`src/rtl/pc_fetch_ctrl_if.sv`:
```
// Fetch-control bundle: sequencing requests in from the hazard unit and
// execute stage, program counter and status out to instruction memory.
interface pc_fetch_ctrl_if #(
  parameter int unsigned ADDRESS_WIDTH = 32
);

  logic                     trigger;
  logic                     stall_req;
  logic                     branch_taken;
  logic [ADDRESS_WIDTH-1:0] branch_target;
  logic                     halt_req;
  logic [ADDRESS_WIDTH-1:0] pc;
  logic [ADDRESS_WIDTH-1:0] pcplus4;
  logic                     fetch_valid;
  logic                     flush_fd;
  logic [1:0]               state;
  logic                     stall_timeout;
  logic                     err_misalign;

  // Requester side: drives requests, observes PC and status
  modport master (
    output trigger, stall_req, branch_taken, branch_target, halt_req,
    input  pc, pcplus4, fetch_valid, flush_fd, state, stall_timeout, err_misalign
  );

  // Sequencer side: owns the PC and status
  modport slave (
    input  trigger, stall_req, branch_taken, branch_target, halt_req,
    output pc, pcplus4, fetch_valid, flush_fd, state, stall_timeout, err_misalign
  );

endinterface

```
`src/rtl/pc_fetch_ctrl.sv`:
```
// Fetch-side PC sequencer: idle until started, advance by 4, hold on stalls,
// redirect and flush on taken branches, halt on requests or error conditions.
module pc_fetch_ctrl #(
  parameter int unsigned              ADDRESS_WIDTH = 32,
  parameter logic [ADDRESS_WIDTH-1:0] RESET_VECTOR  = '0,
  parameter int unsigned              MAX_STALL     = 15
) (
  input logic              clk,
  input logic              rst,
  pc_fetch_ctrl_if.slave   bus
);

  // Wide enough to hold MAX_STALL; never narrower than one bit
  localparam int unsigned CNT_W = (MAX_STALL < 1) ? 1 : $clog2(MAX_STALL + 1);

  typedef enum logic [1:0] {
    IDLE  = 2'b00,
    RUN   = 2'b01,
    STALL = 2'b10,
    HALT  = 2'b11
  } state_t;

  state_t                   state_q, state_d;
  logic [ADDRESS_WIDTH-1:0] pc_q, pc_d;
  logic [CNT_W-1:0]         cnt_q, cnt_d;
  logic                     timeout_q, timeout_d;
  logic                     misalign_q, misalign_d;

  logic [ADDRESS_WIDTH-1:0] pc_inc;
  logic [CNT_W-1:0]         cnt_inc;
  logic                     stall_accept;
  logic                     flush;
  logic                     fetch;

  // Sequential PC increment wraps naturally at the address width
  assign pc_inc  = pc_q + ADDRESS_WIDTH'(4);
  assign cnt_inc = cnt_q + CNT_W'(1);

  // A stall only wins when no halt or redirect outranks it
  assign stall_accept = bus.stall_req && !bus.halt_req && !bus.branch_taken;

  // Register stage: state, PC, stall counter and sticky error flags
  always_ff @(posedge clk) begin
    if (rst) begin
      state_q    <= IDLE;
      pc_q       <= RESET_VECTOR;
      cnt_q      <= '0;
      timeout_q  <= 1'b0;
      misalign_q <= 1'b0;
    end else begin
      state_q    <= state_d;
      pc_q       <= pc_d;
      cnt_q      <= cnt_d;
      timeout_q  <= timeout_d;
      misalign_q <= misalign_d;
    end
  end

  // Next-state decision with halt > redirect > stall > advance priority
  always_comb begin
    state_d    = state_q;
    pc_d       = pc_q;
    cnt_d      = cnt_q;
    timeout_d  = timeout_q;
    misalign_d = misalign_q;
    flush      = 1'b0;
    fetch      = 1'b0;

    unique case (state_q)
      IDLE: begin
        if (bus.trigger) begin
          state_d = RUN;
        end
      end

      RUN, STALL: begin
        fetch = (state_q == RUN) && !stall_accept;
        if (bus.halt_req) begin
          state_d = HALT;
        end else if (bus.branch_taken) begin
          flush = 1'b1;
          if (bus.branch_target[1:0] == 2'b00) begin
            pc_d    = bus.branch_target;
            cnt_d   = '0;
            state_d = RUN;
          end else begin
            misalign_d = 1'b1;
            state_d    = HALT;
          end
        end else if (bus.stall_req) begin
          cnt_d = cnt_inc;
          if (cnt_inc == CNT_W'(MAX_STALL)) begin
            timeout_d = 1'b1;
            state_d   = HALT;
          end else begin
            state_d = STALL;
          end
        end else begin
          pc_d    = pc_inc;
          cnt_d   = '0;
          state_d = RUN;
        end
      end

      HALT: begin
        if (bus.trigger) begin
          state_d = RUN;
          pc_d    = RESET_VECTOR;
          cnt_d   = '0;
        end
      end

      default: begin
        state_d = IDLE;
      end
    endcase
  end

  // Drive the bundle
  assign bus.pc            = pc_q;
  assign bus.pcplus4       = pc_inc;
  assign bus.fetch_valid   = fetch;
  assign bus.flush_fd      = flush;
  assign bus.state         = state_q;
  assign bus.stall_timeout = timeout_q;
  assign bus.err_misalign  = misalign_q;

endmodule

```
`src/flat_wrapper.sv`:
```
// flat-port wrapper written by rule: the top's interface ports become plain ports
module pc_fetch_ctrl_flat 
#(
  parameter int unsigned              ADDRESS_WIDTH = 32,
  parameter logic [ADDRESS_WIDTH-1:0] RESET_VECTOR  = '0,
  parameter int unsigned              MAX_STALL     = 15
)
  (clk, rst, bus_trigger, bus_stall_req, bus_branch_taken, bus_branch_target, bus_halt_req, bus_pc, bus_pcplus4, bus_fetch_valid, bus_flush_fd, bus_state, bus_stall_timeout, bus_err_misalign);
  pc_fetch_ctrl_if #(.ADDRESS_WIDTH(ADDRESS_WIDTH)) bus_i ();
  input logic clk;
  input logic rst;
  input wire logic [$bits(bus_i.trigger)-1:0] bus_trigger;
  input wire logic [$bits(bus_i.stall_req)-1:0] bus_stall_req;
  input wire logic [$bits(bus_i.branch_taken)-1:0] bus_branch_taken;
  input wire logic [$bits(bus_i.branch_target)-1:0] bus_branch_target;
  input wire logic [$bits(bus_i.halt_req)-1:0] bus_halt_req;
  output wire logic [$bits(bus_i.pc)-1:0] bus_pc;
  output wire logic [$bits(bus_i.pcplus4)-1:0] bus_pcplus4;
  output wire logic [$bits(bus_i.fetch_valid)-1:0] bus_fetch_valid;
  output wire logic [$bits(bus_i.flush_fd)-1:0] bus_flush_fd;
  output wire logic [$bits(bus_i.state)-1:0] bus_state;
  output wire logic [$bits(bus_i.stall_timeout)-1:0] bus_stall_timeout;
  output wire logic [$bits(bus_i.err_misalign)-1:0] bus_err_misalign;
  assign bus_i.trigger = bus_trigger;
  assign bus_i.stall_req = bus_stall_req;
  assign bus_i.branch_taken = bus_branch_taken;
  assign bus_i.branch_target = bus_branch_target;
  assign bus_i.halt_req = bus_halt_req;
  assign bus_pc = bus_i.pc;
  assign bus_pcplus4 = bus_i.pcplus4;
  assign bus_fetch_valid = bus_i.fetch_valid;
  assign bus_flush_fd = bus_i.flush_fd;
  assign bus_state = bus_i.state;
  assign bus_stall_timeout = bus_i.stall_timeout;
  assign bus_err_misalign = bus_i.err_misalign;
  pc_fetch_ctrl #(.ADDRESS_WIDTH(ADDRESS_WIDTH), .RESET_VECTOR(RESET_VECTOR), .MAX_STALL(MAX_STALL)) u_core (.clk(clk), .rst(rst), .bus(bus_i));
endmodule
```
`config.mk`:
```
export PLATFORM = asap7
export DESIGN_NAME = pc_fetch_ctrl_flat
export DESIGN_NICKNAME = d
export VERILOG_FILES = /design/src/rtl/pc_fetch_ctrl_if.sv /design/src/rtl/pc_fetch_ctrl.sv /design/src/flat_wrapper.sv
export SDC_FILE = /design/constraint.sdc
export NUM_CORES = 1
export LEC_CHECK = 0
export ABC_CLOCK_PERIOD_IN_PS = 410
export BUFFER_PORTS_ARGS = -buffer_cell BUFx4_ASAP7_75t_R
export CAP_MARGIN = 10
export CORE_MARGIN = 0.5
export CORE_UTILIZATION = 41
export CORNER = TC
export CTS_CLUSTER_SIZE = 20
export DETAILED_ROUTE_END_ITERATION = 6
export GPL_TIMING_DRIVEN = 0
export PLACE_DENSITY = 0.68
export SETUP_SLACK_MARGIN = 2.0
export SKIP_CTS_REPAIR_TIMING = 1
export SLEW_MARGIN = 20
export SYNTH_ARGS = -nofsm -noshare
export SYNTH_HDL_FRONTEND = slang
export SYNTH_SLANG_ARGS = --single-unit
```
`constraint.sdc`:
```
# times in ps, capacitances in fF
create_clock -name clk -period 410 [get_ports clk]
set_input_delay 82 -clock clk [delete_from_list [all_inputs] [get_ports clk]]
set_output_delay 82 -clock clk [all_outputs]
set_load 0.5 [all_outputs]
```
==> reports/results.ini, run 1 <==
[run_status]
outcome = finished, violations left
failed_checks = negative setup slack

[yosys]
ys_seq_elements = 40
netlist_area_um2 = 40.6
synthArstFlopShare_pct = 0
yosysTopAreaCellShare_pct = 28.7
yosys_warnings = 1
yosysUniqueCellTypes = 30
yosys-top-cells-area = DFFHQNx1 29%, XNOR2x2 9.5%, AO21x1 5.8%
synth_area_per_cell_um2 = 0.120
synth_top_area_cell = DFFHQNx1
yosysMostFrequentCell = INVx1
syn_inst = 340
synth_ff_type = DFFHQNx1
synthesis.nets = 378
synth_common_cells = 44 x INVx1, 40 x DFFHQNx1, 27 x AO21x1
yosysSeqAreaShare_pct = 28.7

[floorplanning]
num_rows = 36
io_pins = 108
coreArea_um2 = 96.1
initial_core_util_pct = 42.3
die_x_um = 11.0
die_h_um = 11.0
dieArea_um2 = 120

[route]
ant_nets = 0
detail_route.drc_violations = 0
vias_per_cell = 6.89
drtIter0Drc = 94
dr_total_vias = 3764
drt-total-wl_mm = 1.09
dr.pass1.iters = 4
wl_per_cell_um = 1.99

[sta]
timing.fmax_mhz = 2170
finalHoldViolations = 0
min_period_ps = 460
setup_viol = 18
worstMarginPinSlew_ps = 79.1
slew_headroom_pct = 75.3
fin_skew_ps = 5.43
rsz0062_at_grt = true
maxSlewViolCount = 0
fin_tns_setup_ps = -556
fin_ws_ps = -50.2
min_period_over_period_pct = 112

[global_route]
grt_overflow = 0
grt_first_pass_wirelength_mm = 1.68
grt_usage_pct = 10.9
grt_max_degree = 12
grt_pass1_vias = 3458

[flow_run]
drv_cap = 0

[place]
io_buffers = 106
hpwl_um = 817
gp_congestion = 0.566

[setup_path]
cp_common_cell = BUFx6f
startpoint_type = flop
critPathRequiredTime_ps = 328
cp.arrival_ps = 378
crit_type = reg -> out
cp_slowest_cell = DFFHQNx1
crit_chain = OR5x1, BUFx6f, OR3x1, BUFx6f, OR4x2, NOR2x1, XNOR2x2, BUFx6f
crit_path_end_kind = output port
critPathMaxFanout = 7
critPathMaxStageDelay_ps = 69
r2r_setup_slack_ps = 53

[pwr]
vdd_ir_drop_max_mv = 1.43
powerDensity_nw_per_um2 = 4900
finalPower_mw = 0.279
p_leak_nw = 66.3

[cts]
numCtsBuffers = 5
cts_tree = built
cts_root_buf = BUFx2
cts_buffer_depth = 2
cts_sinks = 40
clk_pin_slew_ps = 39
clk_latency_ps = 56
ctsHtreeMaxLevel = 2

[cells_and_area]
n_antenna_cell = 0
layout-drive-gt1-share_pct = 50.4
seqCellArea_um2 = 11.7
fillers = 532
multi_input_area_um2 = 25.7
area_growth_pct = 39.8
layout.nets = 511

[min_path]
min_path_type = in -> reg

[stage by stage]
stage	util [%]	hold WS (ps)	area, µm²	cells	setup slack [ps]
after floorplan	-	51.9	40.6	340	23.7
after global placement	55.8	54.1	53.6	518	-22.9
after detailed placement	55.8	54.1	53.6	518	-23.0
after CTS	56.4	48.5	54.2	526	-90.0
after global routing	59.2	45.4	56.8	546	-57.1
final	59.2	45.9	56.8	546	-50.2
[path summary, 6_finish.rpt]
check                   start  cells after the start           endpoint
max          u_core.bus.pc[3]                      8    bus_pcplus4[23]
min reg2reg  u_core.bus.pc[0]                      1   u_core.bus.pc[0]
min                       rst                      2   u_core.bus.pc[2]
max reg2reg  u_core.bus.pc[3]                      8  u_core.bus.pc[24]
[cells in the final DEF (no fill, tap or decap), types with 3 or more instances in the layout]
cell,netlist,final
AND2x2,22,22
AND3x1,7,7
AO21x1,27,27
AO222x2,4,4
AO32x1,11,11
AOI21x1,13,13
AOI22x1,3,3
BUFx2,18,25
BUFx3,1,20
BUFx4,0,90
BUFx4f,0,3
BUFx6f,1,16
DFFHQNx1,40,39
INVx1,44,44
NAND2x1,17,17
NOR2x1,18,18
OA211x2,5,5
OA21x2,14,14
OAI21x1,12,12
OR2x2,7,7
OR3x1,21,19
OR4x1,11,10
OR5x1,8,8
XNOR2x2,24,24
[metal layers]
metal / track usage (%) / wire (µm) / vias up
M4: 3.53 / 129 / 73
M5: 2.38 / 35 / 0
M3: 21.3 / 506 / 294
M6: 0 / 0 / 0
M1: - / - / 1437
M2: 26.0 / 415 / 1960
M7: 0 / 0 / -
[area by class of cell]
class	count	area share (%)
Buffer	20	2.82
Clock buffer	8	1.10
Inverter	44	3.39
Multi-Input combinational cell	236	45.2
Sequential cell	40	20.5
Tap cell	72	3.69
Timing Repair Buffer	126	23.2
[sequential cells by signal, summed over array words and instances (netlist names)]
name                      count
u_core.bus.state              2
u_core.bus.err_misalign       1
u_core.bus.pc                32
u_core.cnt_q                  4
u_core.bus.stall_timeout      1
[cell families after synthesis]
| group | after synthesis | share of synthesized area (%) |
|---|---|---|
| XOR/XNOR | 28 | 11.1 |
| buffers and inverters | 64 | 8.54 |
| AO/OA/AOI/OAI | 93 | 25.5 |
| AND/OR/NAND/NOR | 115 | 26.1 |
| flip-flops | 40 | 28.7 |
[power breakdown]
group          switching, mW  leakage, nW  internal [mW]  total, mW
clock                 0.0390        0.614         0.0216     0.0606
sequential           0.00602         8.86          0.123      0.129
combinational         0.0395         56.8         0.0493     0.0889
[critical path: cells and delay by family (launching register included)]
| kind | cells | cell delay, ps |
|---|---|---|
| xor+xnor | 1 | 38 |
| buf+inv | 3 | 62 |
| flops | 1 | 69 |
| simple gates | 4 | 151 |
(Power assumes the default switching activity.)
==> run 2: changes to the inputs <==
--- a/config.mk
+++ b/config.mk
@@ -5,7 +5,7 @@
 export SDC_FILE = /design/constraint.sdc
 export NUM_CORES = 1
 export LEC_CHECK = 0
-export ABC_CLOCK_PERIOD_IN_PS = 410
+export ABC_CLOCK_PERIOD_IN_PS = 523
 export BUFFER_PORTS_ARGS = -buffer_cell BUFx4_ASAP7_75t_R
 export CAP_MARGIN = 10
 export CORE_MARGIN = 0.5
==> constraint.sdc (replaced) <==
# times in ps, capacitances in fF
create_clock -name clk -period 523 [get_ports clk]
set_input_delay 104.6 -clock clk [delete_from_list [all_inputs] [get_ports clk]]
set_output_delay 104.6 -clock clk [all_outputs]
set_load 0.5 [all_outputs]
==> run 2 against run 1 <==
  * The run now ends clean
  * Sequential share of layout area is 0.85 points higher
  * Die area did not move
  * Critical endpoint unchanged
  * Sequential power decreased by 22%
  * Non-clock buffer count decreased by 16
  * Hold slack improved by 7.8 ps
  * Critical path type unchanged
==> reports/results.ini, run 2 (same netlist as run 1, synthesis figures left out) <==
[flow_run]
drv_cap = 0  ; unchanged

[min_path]
min_path_type = reg -> reg
hold_end = u_core.bus.pc[0]
min_path_cells = 1  ; -1
hp-start = u_core.bus.pc[0]

[setup_path]
critPathRequiredTime_ps = 418  ; +90 ps
critPathMaxFanout = 10  ; +3
r2r_setup_slack_ps = 171  ; +118 ps
crit_chain = OR5x1, BUFx6f, OR3x1, BUFx3, OR4x2, NOR2x1, XNOR2x2, BUFx4
crit_family = simple AND/OR/NAND/NOR gates
cp_slowest_cell = DFFHQNx1
worst-path-buf-inv = 3  ; unchanged
ff2ff_path_depth = 8  ; unchanged
reg2reg_from = u_core.bus.pc[4]
reg2reg_to = u_core.bus.pc[30]
crit_type = reg -> out
startpoint_type = flop
crit_path_end_kind = output port
cp.arrival_ps = 406  ; +27 ps
critPathMaxStageDelay_ps = 69  ; about the same

[cells_and_area]
layout_commonest_cell = BUFx4
area_growth_pct = 34.3
n_antenna_cell = 0  ; unchanged
layout-drive-gt1-share_pct = 48.0  ; -2.4 points
layout.nets = 495  ; -3.1%
fin_util_pct = 56.8  ; -2.4 points
final_area_um2 = 54.6  ; -4.0%
layout_common_cells = 106 x BUFx4, 44 x INVx1, 39 x DFFHQNx1
fillers = 542  ; +1.9%
largest_reg_flops = 32  ; unchanged

[route]
ant_nets = 0  ; unchanged
drt-total-wl_mm = 1.08  ; -0.74%
vias_per_cell = 6.98  ; +1.2%
wl_per_cell_um = 2.03  ; +2.3%
dr.pass1.iters = 4  ; unchanged
dr_total_vias = 3699  ; -1.7%
drtIter0Drc = 82  ; -13%
detail_route.drc_violations = 0  ; unchanged

[cts]
numCtsBuffers = 5  ; unchanged
clk_latency_ps = 55  ; about the same
cts_tree = built
cts_buffer_depth = 2  ; unchanged
cts_root_buf = BUFx2
clk_pin_slew_ps = 38  ; about the same
cts_sinks = 40  ; unchanged
ctsHtreeMaxLevel = 2  ; unchanged

[sta]
min_period_ps = 510
min_period_over_period_pct = 97.6
timing.fmax_mhz = 1960
setup_viol = 0  ; -18
worstMarginPinSlew_ps = 79.2  ; +0.143 ps
fin_skew_ps = 4.68  ; -0.750 ps
fin_ws_ps = 12.7  ; +63.0 ps
maxSlewViolCount = 0  ; unchanged
finalHoldViolations = 0  ; unchanged
slew_headroom_pct = 75.2  ; about the same
rsz0062_at_grt = false
fin_tns_setup_ps = 0  ; +556 ps

[global_route]
grt_first_pass_wirelength_mm = 1.68  ; unchanged
grt_usage_pct = 10.9  ; unchanged
grt_max_degree = 12  ; unchanged
grt_pass1_vias = 3458  ; unchanged
grt_overflow = 0  ; unchanged

[floorplanning]
die_h_um = 11.0  ; unchanged
coreArea_um2 = 96.1  ; unchanged
io_pins = 108  ; unchanged
initial_core_util_pct = 42.3  ; unchanged
num_rows = 36  ; unchanged
dieArea_um2 = 120  ; unchanged
die_x_um = 11.0  ; unchanged

[pwr]
powerDensity_nw_per_um2 = 3970  ; -19%
vdd_ir_drop_max_mv = 1.11  ; -22%
p_leak_nw = 60.3  ; -9.0%
finalPower_mw = 0.217  ; -22%

[place]
gp_congestion = 0.566  ; unchanged
place_area_um2 = 53.6  ; unchanged
place_ws_ps = 67.4  ; +90.4 ps
hpwl_um = 817  ; unchanged
io_buffers = 106  ; unchanged

[run_status]
outcome = completed

==> run 2: cell types whose count changed in the layout (fill, tap and decap cells not counted), sizes merged <==
cell  change
BUF      -16
==> run 2: layout make-up <==
type	instances	area, µm²	share of cell area, %
sequential	40	11.7	21.4
inverter	44	1.92	3.53
tap	72	2.10	3.85
buffer	20	1.55	2.83
clock buffer	8	0.627	1.15
multi-input combinational	236	25.5	46.8
timing repair buffer	110	11.2	20.5
==> run 2: worst max path at each step <==
stage	from	to	slack, ps	cells past startpoint
after CTS	u_core.bus.pc[2]	bus_pcplus4[23]	0.4	8
after floorplan	u_core.bus.pc[2]	bus_pcplus4[23]	114	7
after global routing	u_core.bus.pc[4]	bus_pcplus4[23]	4	8
final	u_core.bus.pc[4]	bus_pcplus4[23]	13	8
after detailed placement	u_core.bus.pc[2]	bus_pcplus4[23]	67	8
after global placement	u_core.bus.pc[2]	bus_pcplus4[23]	68	8
==> run 2: worst register-to-register path: stages (launching register included) <==
cell,delay (ps)
DFFHQNx1,69
OR5x1,53
BUFx6f,24
OR3x1,37
BUFx3,32
OR5x1,58
XNOR2x2,37
NOR2x1,13
OAI21x1,15
==> run 2: where the power goes <==
part	switching (mW)	total, mW	internal (mW)
combinational	0.0304	0.0679	0.0374
clock	0.0304	0.0474	0.0169
sequential	0.00480	0.101	0.0965
total	0.0656	0.217	0.151
==> run 2: metal layers <==
layer | wire [µm] | vias to the layer above | global-route usage [%] | share of wire, %
M1 | - | 1406 | - | -
M2 | 411 | 1951 | 26.0 | 38
M3 | 506 | 285 | 21.3 | 47
M4 | 128 | 57 | 3.53 | 12
M5 | 31 | 0 | 2.38 | 2.9
M6 | 0 | 0 | 0 | 0
M7 | 0 | - | 0 | 0
==> run 2: stage by stage <==
step | hold WS (ps) | std cells
CTS | 54.1 | 526
floorplan | 51.9 | 340
global route | 55.8 | 530
finish | 53.7 | 530
global placement | 54.1 | 518
detailed placement | 54.1 | 518
